--- src/rtl/enc_pkg.sv ---
// rtl/enc_pkg.sv - shared widths for the 8-to-3 encoder queue
package enc_pkg;

    localparam int ENC_IN_W  = 8;
    localparam int ENC_OUT_W = 3;

endpackage

--- src/rtl/prio_enc_8_3.sv ---
// rtl/prio_enc_8_3.sv - combinational 8-to-3 priority encoder, direction selectable
module prio_enc_8_3
    import enc_pkg::*;
#(
    parameter bit LSB_FIRST = 1'b0
) (
    input  logic [ENC_IN_W-1:0]  i_vec,
    output logic [ENC_OUT_W-1:0] o_idx,
    output logic                 o_any
);

    // Scan so that the last set bit visited is the winner: ascending scan
    // keeps the highest index, descending scan keeps the lowest.
    always_comb begin
        o_idx = '0;
        o_any = |i_vec;
        if (LSB_FIRST) begin
            for (int i = ENC_IN_W - 1; i >= 0; i--) begin
                if (i_vec[i]) o_idx = ENC_OUT_W'(i);
            end
        end else begin
            for (int i = 0; i < ENC_IN_W; i++) begin
                if (i_vec[i]) o_idx = ENC_OUT_W'(i);
            end
        end
    end

endmodule

--- src/rtl/encoder_8_3_queue.sv ---
// rtl/encoder_8_3_queue.sv - pending-request register drained one code per accept
module encoder_8_3_queue
    import enc_pkg::*;
#(
    parameter bit LSB_FIRST = 1'b0
) (
    input  logic                 clk,
    input  logic                 rst_n,
    input  logic                 E,
    input  logic [ENC_IN_W-1:0]  In,
    output logic [ENC_OUT_W-1:0] Out,
    output logic                 Valid,
    input  logic                 Ready,
    output logic                 Busy
);

    logic [ENC_IN_W-1:0]  r_pending;
    logic [ENC_OUT_W-1:0] r_out;
    logic                 r_valid;

    logic [ENC_OUT_W-1:0] w_idx;
    logic                 w_any;
    logic                 w_slot_free;
    logic                 w_load;
    logic [ENC_IN_W-1:0]  w_clr;
    logic [ENC_IN_W-1:0]  w_set;

    // Priority is taken from the registered pending vector only, never live In.
    prio_enc_8_3 #(
        .LSB_FIRST (LSB_FIRST)
    ) u_prio (
        .i_vec (r_pending),
        .o_idx (w_idx),
        .o_any (w_any)
    );

    assign w_slot_free = !r_valid || Ready;
    assign w_load      = w_slot_free && w_any;
    assign w_set       = E ? In : '0;

    // One-hot of the bit handed to Out this edge; zero when nothing is loaded.
    always_comb begin
        w_clr = '0;
        if (w_load) w_clr = ENC_IN_W'(1) << w_idx;
    end

    // Pending accumulates new requests; set is OR-ed after the clear so a
    // re-asserted bit survives the edge that serves it.
    always_ff @(posedge clk or negedge rst_n) begin
        if (!rst_n) begin
            r_pending <= '0;
        end else begin
            r_pending <= (r_pending & ~w_clr) | w_set;
        end
    end

    // Output slot: refill when free, otherwise hold the unaccepted code.
    always_ff @(posedge clk or negedge rst_n) begin
        if (!rst_n) begin
            r_out   <= '0;
            r_valid <= 1'b0;
        end else if (w_slot_free) begin
            if (w_any) begin
                r_out   <= w_idx;
                r_valid <= 1'b1;
            end else begin
                r_valid <= 1'b0;
            end
        end
    end

    assign Out   = r_out;
    assign Valid = r_valid;
    assign Busy  = (|r_pending) || r_valid;

endmodule
--- config.mk ---
export PLATFORM = ihp-sg13g2
export DESIGN_NAME = encoder_8_3_queue
export DESIGN_NICKNAME = d
export VERILOG_FILES = /design/src/rtl/enc_pkg.sv /design/src/rtl/prio_enc_8_3.sv /design/src/rtl/encoder_8_3_queue.sv
export SDC_FILE = /design/constraint.sdc
export NUM_CORES = 1
export LEC_CHECK = 0
export BUFFER_PORTS_ARGS = -buffer_cell sg13g2_buf_2
export CAP_MARGIN = 5
export CORE_AREA = 35 35 98 101
export DETAILED_ROUTE_END_ITERATION = 8
export DIE_AREA = 0 0 133 136
export GPL_TIMING_DRIVEN = 0
export PLACE_DENSITY = 0.52
export SYNTH_ARGS = -nofsm -noshare
export SYNTH_HDL_FRONTEND = slang
export SYNTH_SLANG_ARGS = --single-unit
export TNS_END_PERCENT = 10
--- constraint.sdc ---
create_clock -name clk -period 1.6 [get_ports clk]
set_input_delay 0.08 -clock clk [delete_from_list [all_inputs] [get_ports clk]]
set_output_delay 0.08 -clock clk [all_outputs]
set_load 0.01 [all_outputs]
======== After elaboration in Yosys (flattened, before gate mapping) ========
Index checks and enable logic that the tools add are counted.
word-level totals
  register bits after elaboration ......... 12
  bits of input ports ..................... 12
  output and inout port bits .............. 5
  word-level logic and storage cells ...... 23
operators by class
  shifts and indexed selects .............. 1
  multiplexer cells ....................... 10
  bitwise operators ....................... 3
  reductions and logical operators ........ 6
operators by type and width
  kind                                                                number
  8-bit 2-to-1 mux                                                    2
  3-bit 2-to-1 mux                                                    4
  8-bit bitwise AND                                                   1
  8-bit NOT                                                           1
  8-bit OR                                                            1
  8-bit OR reduction                                                  1
  1-bit by 3-bit << shifter with 8-bit output (first input constant)  1
  2-bit 2-to-1 mux                                                    2
  1-bit logical OR                                                    2
  1-bit 2-to-1 mux                                                    2
  2-bit AND reduction                                                 1
  1-bit logical AND                                                   1
  1-bit logical NOT                                                   1

======== Logic depth before layout (Yosys ltp) ========
Gate-level depths: netlist of the first run.
  depth in word-level cells ............... 12
  gate-level depth with buffers ........... 4
  gate-level depth less buffers ........... 4

======== Modules after synthesis ========
A second synthesis of the first run with hierarchy kept.
second synthesis, totals
  cell total of the unflattened synthesis .. 64
  area total of the unflattened synthesis .. 1084.7 µm²
by module, submodules not included
  module             instances  cells each  area an instance (µm²)
  encoder_8_3_queue  1          52          970.4
  prio_enc_8_3       1          12          114.3

======== Worst setup path after synthesis of the first run ========
Ideal clock, no wire load.
  path kind ............................... flip-flop to flip-flop
  start ................................... reg r_pending[4]
  end ..................................... reg r_pending[0]
  arrival time ............................ 775 ps
  required time ........................... 1481 ps
  path slack .............................. 706 ps
  stages on the path, launching flop included .. 5
  buffers on the path ..................... 0
  clock period less this slack ............ 894 ps
  cell sequence ........................... dfrbpq_1 -> nor4_2 -> nor2b_2 -> nand3_1 -> a21o_1
on the way
  word-level cells in the longest chain between the ends .. 9
  elaborated cells on any way between the ends .. 11
  classes of those cells .................. shift: 1; mux: 5; bitwise: 3; reduce/logical: 2
ends and longest elaborated chain
  what                                         RTL line                 source
  start, declared                              encoder_8_3_queue.sv:17  logic [ENC_IN_W-1:0] r_pending;
  start signal, assigned                       encoder_8_3_queue.sv:53  r_pending <= (r_pending & ~w_clr) | w_set;
  3-bit 2-to-1 mux (4 in a row)                prio_enc_8_3.sv:23       if (i_vec[i]) o_idx = ENC_OUT_W'(i);
  1-bit by 3-bit << shifter with 8-bit output  encoder_8_3_queue.sv:44  if (w_load) w_clr = ENC_IN_W'(1) << w_idx;
  8-bit 2-to-1 mux *                           encoder_8_3_queue.sv:44
  8-bit NOT *                                  encoder_8_3_queue.sv:53
  8-bit bitwise AND *                          encoder_8_3_queue.sv:53
  8-bit OR *                                   encoder_8_3_queue.sv:53
Every way passes the cells marked *; elsewhere a longest branch is shown, timed or not.
A chain may end at the register's enable or synchronous reset.

======== Final worst setup path of the first run ========
  start ................................... reg r_pending[5]
  end ..................................... reg r_pending[0]
on the way
  word-level cells in the longest chain between the ends .. 8
  elaborated cells on any way between the ends .. 10
  classes of those cells .................. shift: 1; mux: 4; bitwise: 3; reduce/logical: 2
ends and longest elaborated chain
  what                                         RTL line
  3-bit 2-to-1 mux (3 in a row)                prio_enc_8_3.sv:23
  1-bit by 3-bit << shifter with 8-bit output  encoder_8_3_queue.sv:44
  8-bit 2-to-1 mux *                           encoder_8_3_queue.sv:44
  8-bit NOT *                                  encoder_8_3_queue.sv:53
  8-bit bitwise AND *                          encoder_8_3_queue.sv:53
  8-bit OR *                                   encoder_8_3_queue.sv:53
Marks and branches as above.

==> results by stage, run 1 <==
Cells and area:
- The area of all sequential standard cells is 587.9 um2.
- After routing the design area is between 0.001 and 0.0015 mm2.
- The number of nets in the finished design is between 90 and 100.
- Cells with a size suffix above 1 make up between 20% and 30% of the layout.
- The area growth from synthesis to layout is 18.67%.
- Fill cells in the final layout number approximately 270.
- The area used by multi-input combinational logic is approximately 420 um2.
- 0 antenna diodes ended up in the layout.

Critical path:
- The first element of the critical path is r_pending[5].
- The worst path arrival time is ~1.1 ns.
- The startpoint of the lowest-slack register-to-register path is r_pending[5].
- The kind of critical path is flop to flop.
- The type of element capturing the critical path is a flop.
- The worst setup path is launched from a flop.
- At the worst endpoint, the required time is about 1.7 ns.
- The highest net fanout along the worst path is 5.

Synth:
- The fraction of post-synthesis cell area in the top cell type by area is a little under three fifths.
- The share of synthesized area occupied by flip-flops and latches is 56.55%.
- The number of warnings reported in the yosys synthesis log is 1.
- Synthesis produced between 50 and 60 cells.
- Counting distinct cell types in the post-synthesis netlist gives 19.
- Synthesis produced a netlist with a net count of 70.
- Summing every instance area after synthesis gives just over 0.001 mm2.
- Of all cell types, the one taking the most synthesized area is dfrbpq_1.
- The total of flip-flops plus latches after synthesis is 12.
- The mean area per synthesized cell is ~18 um2.
- After synthesis, the cell types taking the most area are dfrbpq_1 57%, o21ai_1 6.1%, nand2_1 4.2%.

Clock network:
- The number of clock sinks is 12.
- Buffers added to address setup during post-CTS repair amount to 0.
- The number of levels the H-tree was split into is 1.
- The cell sitting at the root of the clock tree is a buf_2.
- The buffer levels on the longest clock path is 2.
- The clock latency on the worst-skew pair is approximately 0.17 ns.
- The clock input transition at the sequential cells of the worst setup and hold paths is 0.07 ns.
- TritonCTS created 3 clock buffers.
- The number of resized instances in the post-cts repair step is 0.
- The hold buffer count at cts is 0.
- The CTS tree is done.

STA:
- For the final database, setup skew stands at about 0.0030 ns.
- The pin slew with the least headroom to its limit is around 0.31 ns.
- Setup violations remaining at the end of the flow were counted as 0.
- Measured against its own limit, the worst slew margin works out to 87.45%.
- Across all hold checks on the routed design, the worst slack comes to approximately 0.066 ns.
- Timing would allow up to a little under 1000 MHz.
- Setup repair after global routing left no endpoint under its margin.
- The number of max-slew violations in the final report is 0.
- The final worst-path cycle share is between 60% and 70%.
- The hold violation total from the final report came to 0.
- The number of max-fanout violations in the final report is 0.
- Adding up every negative setup slack in the final design gives 0 ns.
- The post-layout minimum cycle time is about 1.0 ns.

Placement:
- At the end of routability-driven placement, the weighted congestion stood at 0.4729.
- Input and output buffers added on the ports amount to 16.
- The HPWL after detailed placement is 1753 um.
- The placement-stage cell area is 0.001207 mm2.

Global route:
- Entering global routing, the biggest net connects 9 pins.
- The first global-routing pass estimated ~3100 um of wire.
- The overflow left after global routing is 0.
- The number of antenna violations at the first check in global routing was 0.
- In the global route stage, overall resource usage came out at under 10%.
- The via count of the first global-routing pass is 488.

Floorplan:
- The initialized floorplan defines 16 standard-cell rows.
- The number of well taps is 0.
- The starting utilization of the core area is a little over a quarter.
- The die span in y is 136 um.
- The floorplan step defined a die boundary enclosing approximately 0.018 mm2.
- The core footprint is roughly 0.0038 mm2.
- The width of the die is 133 um.
- 17 I/O pins were placed.

Min path:
- The startpoint of the most critical hold path is In[4].
- The class of the tightest hold or removal check is input port to flop.

Pwr:
- The switching portion of total power is approximately 18%.
- The peak supply drop is 1.155 mV.
- The share of power burned in combinational logic is about a tenth.
- Summed over all nets, the switching power comes to 0.1017 mW.
- Summed over all cells, the static leakage comes to ~160 nW.
- The power after layout is roughly 0.58 mW.
- Internal power comes to about 0.47 mW.
- In this run the power density over the cells is between 400 and 500 mW/mm2.
- Sequential cells account for between 70% and 80% of the total power.
- The clock network power share is between 15 and 20%.

Outcome:
- The run finished with clean final reports.

Routing:
- The routed design has roughly 2200 um of wire.
- The total length of routed Metal4 wires is about 3 um.
- The detailed-routing iteration count for the pre-antenna-repair pass is 3.
- Once detail routing completed, the nets flagged for antenna violations numbered 0.
- In the final routing, the length of wire on Metal2 measures 1081 um.
- The first routing iteration left 13 violations.
- Across all layers, the routed design uses between 400 and 500 vias.
- For this run, design rule violations remaining after detail routing come to 0.
- Detailed routing placed a total of 1068 um of wire on Metal3.
- After detailed routing, the average wire length per cell comes to about 27 um.
- The via density per instance is roughly 5.7.

Flow run:
- Across the run, the number of max-cap violations was 0.
[power groups by stage]
stage	clock network, mW	logic (mW)	registers, mW
final	0.0957	0.0577	0.422
after global routing	0.110	0.0648	0.424
after CTS	0.101	0.0597	0.422
after detailed placement	0	0.0595	0.429
after global placement	0	0.0573	0.428
after floorplan	0	0.0276	0.428
[final timing paths]
path | endpoint | slack, ns | cells after the start
worst max-delay path | r_pending[0] | 0.58 | 4
worst min-delay path | r_pending[4] | 0.07 | 3
worst min register to register | Out[1] | 0.30 | 2
max in group asynchronous | r_pending[3] | 1.22 | 2
worst max register to register | r_pending[0] | 0.58 | 4
min in group asynchronous | r_pending[6] | 0.22 | 2
[stage by stage]
stage               std cells  util, %  setup slack, ns
finish                     80    32.44           0.5837
global route               80    32.44           0.5177
CTS                        80    32.44           0.5790
detailed placement         77    31.73           0.6010
global placement           74    31.15           0.5860
floorplan                  58        -           0.7060
[cell families (layout without fill, tap and decap cells)]
logic type      count (synthesis)  in the layout  synth area share, %
buf+inv                         6             28                3.142
compound gates                 16             16                15.88
simple gates                   23             23                22.69
flops                          12             12                56.55
mux                             1              1                1.745
[per-layer routing]
metal   track usage (%)  part of all wire (%)  up-vias
Metal5                0                     0        -
Metal2            3.626                    50      199
Metal1                -                     -      257
Metal3            2.990                    50        2
Metal4                0                  0.14        0
[sequential cells by signal (all words and copies together) (netlist names)]
| name | count |
|---|---|
| Valid | 1 |
| r_pending | 8 |
| Out | 3 |
[cell usage after synthesis, drive strengths merged]
cell    number
mux2         1
nor3         1
nor2         3
nand3        1
a22oi        2
nand2b       1
a21o         3
inv          6
nor4         2
nand3b       2
and2         2
nor2b        4
or3          1
a221oi       1
o21ai        7
nand2        6
dfrbpq      12
a21oi        3
[layout make-up]
type	count	share of cell area, %
repair buffers	19	13.53
inverters	6	2.647
flip-flops and latches	12	47.65
clock buffers	3	2.206
multi-input cells	40	33.97
[worst max-delay path: stages, from the launching register on]
cell and delay, ns:
dfrbpq_1 0.23, nor4_2 0.23, nor2b_2 0.21, nand3_1 0.10, a21o_1 0.14
[cell usage in the layout, fill, tap and decap left out, types with 3 or more instances in the layout]
cell type,synthesis,layout
inv_1,6,6
a21o_1,3,3
dfrbpq_1,12,12
a21oi_1,3,3
buf_2,0,19
nor2_1,3,3
o21ai_1,7,7
buf_1,0,3
nand2_1,6,6
Note: power is estimated with default switching activity, not from simulation.
==> run 2, diff against run 1 <==
--- a/config.mk
+++ b/config.mk
@@ -5,13 +5,14 @@
 export SDC_FILE = /design/constraint.sdc
 export NUM_CORES = 1
 export LEC_CHECK = 0
+export ABC_AREA = 1
 export BUFFER_PORTS_ARGS = -buffer_cell sg13g2_buf_2
 export CAP_MARGIN = 5
 export CORE_AREA = 35 35 98 101
 export DETAILED_ROUTE_END_ITERATION = 8
 export DIE_AREA = 0 0 133 136
 export GPL_TIMING_DRIVEN = 0
-export PLACE_DENSITY = 0.52
+export PLACE_DENSITY = 0.57
 export SYNTH_ARGS = -nofsm -noshare
 export SYNTH_HDL_FRONTEND = slang
 export SYNTH_SLANG_ARGS = --single-unit
==> constraint.sdc (replaced) <==
create_clock -name clk -period 0.85 [get_ports clk]
set_input_delay 0.0425 -clock clk [delete_from_list [all_inputs] [get_ports clk]]
set_output_delay 0.0425 -clock clk [all_outputs]
set_load 0.01 [all_outputs]
==> run 2 against run 1 <==
Compared with the run above: critical endpoint is now Out[0]; utilization is 5.1 points higher; setup slack worse by 0.61 ns; clock skew hardly changed; largest power group unchanged; critical path type unchanged; via count is 14% higher; synthesized area is 9.8% higher; wire length is 7.7% higher; the flow now finishes with violations (setup timing); sequential share of layout area is 6.0 points lower.
==> results by stage, run 2 <==
Critical path:
- The critical path buffer and inverter count is 1.
- The data required time at the worst endpoint is about 0.90 ns.
- The startpoint of the lowest-slack register-to-register path is r_pending[5].
- The total number of cells along the worst setup path is 6.
- The path depth of the worst reg2reg path is 6.
- The highest net fanout along the worst path is 3.
- The worst setup path is captured at a flop.
- The setup path with the least slack is of type flop to flop.
- By instance count, the cell type seen most on the critical path is nor2_2.
- In this design, the largest share of critical-path delay is due to simple AND/OR/NAND/NOR gates.
- The endpoint identified for the worst register-to-register timing path is Out[0].
- Data arrives at the worst endpoint at 0.93 ns.
- The largest incremental delay on the critical path is roughly 0.20 ns.
- The cell at the slowest stage of the critical path is dfrbpq_2.
- Setup slack on the worst reg-to-reg path comes out at -0.03 ns.
- Walking the worst path, the cells encountered are nor2_2, nand2_2, nor3_2, buf_1, nor2_2, mux2_1.
- STA classifies the critical path startpoint as a flop.

Cells and area:
- The library cell used most frequently in the layout, excluding fill and tap cells, is buf_2.
- Counting flops per register, the top entry is r_pending.
- The number of flip-flops in the largest register is 8.
- The area growth from synthesis to layout is 25.12%.
- The library cells used most frequently in the layout, excluding fill and tap cells, are 20 x buf_2, 15 x inv_1, 14 x nand2_1.
- Cells fill 37.55% of the core in the end.
- The number of nets in the finished design is between 100 and 150.
- The cell area after layout is between 0.001 and 0.0015 mm2.
- The repair_antennas step left the layout with diodes totalling 0.
- The proportion of layout cells with a drive suffix above 1 is about 42%.

STA:
- The hold violation total from the final report is 0.
- Subtracting the final worst setup slack from the clock period gives 0.8754 ns.
- The tightest hold path in the finished design has a slack of ~0.027 ns.
- The number of max-fanout violations in the final report is 0.
- The number of max-slew violations in the final report is 0.
- The final count of negative-setup-slack endpoints is 4.
- The final worst setup slack is -0.02540 ns.
- The pin slew with the least headroom to its limit is about 0.25 ns.
- The peak clock frequency supported by timing is between 1000 and 1500 MHz.
- Setup repair after global routing could not meet its margin everywhere.
- The final worst-path cycle share is 103.0%.
- Measured against its own limit, the worst slew margin works out to 90.08%.
- Between clock sinks in the finished design, the worst skew comes to between 0.003 and 0.004 ns.

Placement:
- Routability-driven placement finished with a final weighted congestion of 0.4725.
- In this run the cell area measured after placement is 0.001301 mm2.
- In this run the tool buffered the top-level ports with 16 buffer cells.
- The HPWL after detailed placement is 1901 um.

Min path:
- The worst hold path stage count is 3.
- The end of the worst hold path is r_pending[6].
- The startpoint of the most critical hold path is In[6].
- The class of the tightest hold or removal check is input port to flop.

Pwr:
- For this design the static power due to leakage is approximately 150 nW.
- Dividing total power by cell area gives a power density of 834.2 mW/mm2.
- Across the VDD grid, the largest voltage drop is approximately 8.1 mV.

Clock network:
- The number of clock sinks is 12.
- The later pin in the worst-skew pair is clocked with a latency of ~0.17 ns.
- After clock tree synthesis, the clock-pin slew on the worst setup and hold paths is 0.07 ns.
- The tree is rooted in a buf_2.
- The CTS tree is done.
- The buffer levels on the longest clock path is 2.
- Counting the buffers created by CTS gives 3.
- The number of levels the H-tree was split into is 1.

Outcome:
- The flow ran to the end, but the final reports show violations.
- The checks that failed: setup timing.

Synth:
- The number of warnings reported in the yosys synthesis log is 1.
- In this run, distinct cell masters in the synthesized netlist total 16.
- The cell type contributing the most total cell area after synthesis is dfrbpq_1.
- By area the synthesized netlist is led by dfrbpq_1 52%, nand2_1 13%, inv_1 7.6%.
- In the synthesized netlist the dominant register cell turns out to be dfrbpq_1.
- The post-synthesis simple-gate area fraction is roughly 28%.
- The number of nets produced by synthesis is 90.
- Summing the sequential cell areas from Yosys gives between 50% and 60% of the chip area.
- The most frequent cell after synthesis is nand2_1.
- The post-synthesis xor/xnor area fraction is 0%.
- Summing the areas of all compound-gate instances in the mapped netlist gives around 10% of the synthesized area.
- The synthesized design contains 12 register bits.
- Synthesis handed over a netlist of approximately 80 instances.
- After synthesis, the share of cell area in mux cells is under 10%.
- In the synthesized netlist, the cells that appear most often are 20 x nand2_1, 16 x inv_1, 12 x dfrbpq_1.
- The combinational family with the most area after synthesis is simple AND/OR/NAND/NOR gates.
- Of the post-synthesis cell area, the dominant cell type holds between 50% and 60%.
- After synthesis, the mean cell area works out to ~15 um2.
- The mapped netlist covers 0.001141 mm2.

Floorplan:
- The I/O pin count is 17.
- The initialized floorplan defines 16 standard-cell rows.
- The starting utilization of the core area is 30.01%.
- The die area is about 0.018 mm2.
- The core footprint is 0.003803 mm2.
- The width of the die is between 100 and 150 um.
- The die span in y is between 100 and 150 um.
- The number of well taps is 0.

Routing:
- The remaining antenna violation count is 0.
- The routed length on Metal2 is 1245 um.
- The routed design uses roughly 1100 um of Metal3 wire.
- Dividing the detail-routed wire length by the instance count gives 21.66 um.
- The first TritonRoute pass finished after 2 iterations.
- Detailed routing placed a total of between 10 and 15 um of wire on Metal4.
- The via density per instance is just under 5.
- The number of remaining DRC errors is 0.
- The number of vias in the routed layout is between 500 and 600.
- The routed design has around 2300 um of wire.
- The number of violations reported at the end of detailed-routing iteration 0 is 11.

Global route:
- The first global-routing pass estimated 3592 um of wire.
- The overflow left after global routing is 0.
- Entering global routing, the biggest net connects 9 pins.
- The number of antenna violations at the first check in global routing came to 0.
- The via count of the first global-routing pass is approximately 600.
- The aggregate global-route resource usage is around 1.8%.

Flow run:
- The max-cap check violation count is 0.
==> run 2: cell count changes after synthesis, sizes merged, moves of 3 or more <==
cell	before	now
nand2	6	23
a21o	3	0
nor2b	4	0
inv	6	17
nor2	3	6
==> run 2: timing repair <==
| item | in CTS | in global routing |
|---|---|---|
| pin swaps | 7 | 7 |
| resized for setup | 5 | 9 |
| cloned | 0 | 0 |
| setup endpoints to repair | 7 | 10 |
| hold buffers | 0 | 0 |
| setup buffers | 5 | 3 |
==> run 2: metrics by stage <==
stage / setup TNS, ns / setup slack (ns) / power [mW] / std cells
6_report: -0.04023 / -0.02540 / 1.191 / 107
5_1_grt: -0.5714 / -0.09599 / 1.247 / 107
4_1_cts: -0.08379 / -0.04578 / 1.190 / 104
3_5_place_dp: -0.07892 / -0.04053 / 0.9845 / 96
3_3_place_gp: -0.05590 / -0.03651 / 0.9793 / 94
2_1_floorplan: 0 / 0.06037 / 0.9131 / 78
==> run 2: kinds of logic (layout without fill, tap and decap cells) <==
family,Yosys count,count (layout)
compound gates,12,12
flops,12,12
buf+inv,17,46
mux,1,1
simple gates,36,36
==> run 2: how the worst max path moves through the flow <==
stage | start | end | slack [ns]
2_1_floorplan | r_pending[5] | r_pending[2] | 0.06
3_3_place_gp | r_pending[5] | r_pending[2] | -0.04
6_report | r_pending[5] | Out[0] | -0.03
5_1_grt | r_pending[5] | r_pending[2] | -0.1
4_1_cts | r_pending[7] | Busy | -0.05
3_5_place_dp | r_pending[5] | r_pending[2] | -0.04
==> run 2: worst min-delay path: stages <==
cell and delay [ns]:
buf_2 0.06, nand2_1 0.03, nand2_1 0.04
==> run 2: cell type report <==
cell class	instances	area, um2
Sequential cell	12	595.1
Fill cell	269	2375
Timing Repair Buffer	26	219.5
Multi-Input combinational cell	49	486.3
Clock buffer	3	27.22
Inverter	17	99.79
==> run 2: per-layer routing <==
metal	vias up	GRT usage (%)	share of wire (%)
Metal3	2	3.146	46
Metal2	213	4.285	54
Metal1	307	-	-
Metal5	-	0	0
Metal4	0	0	0.52
==> run 2: power breakdown <==
group	switching (mW)	internal, mW
clock network	0.113	0.0708
logic	0.112	0.0847
registers	0.0215	0.789
total	0.247	0.944
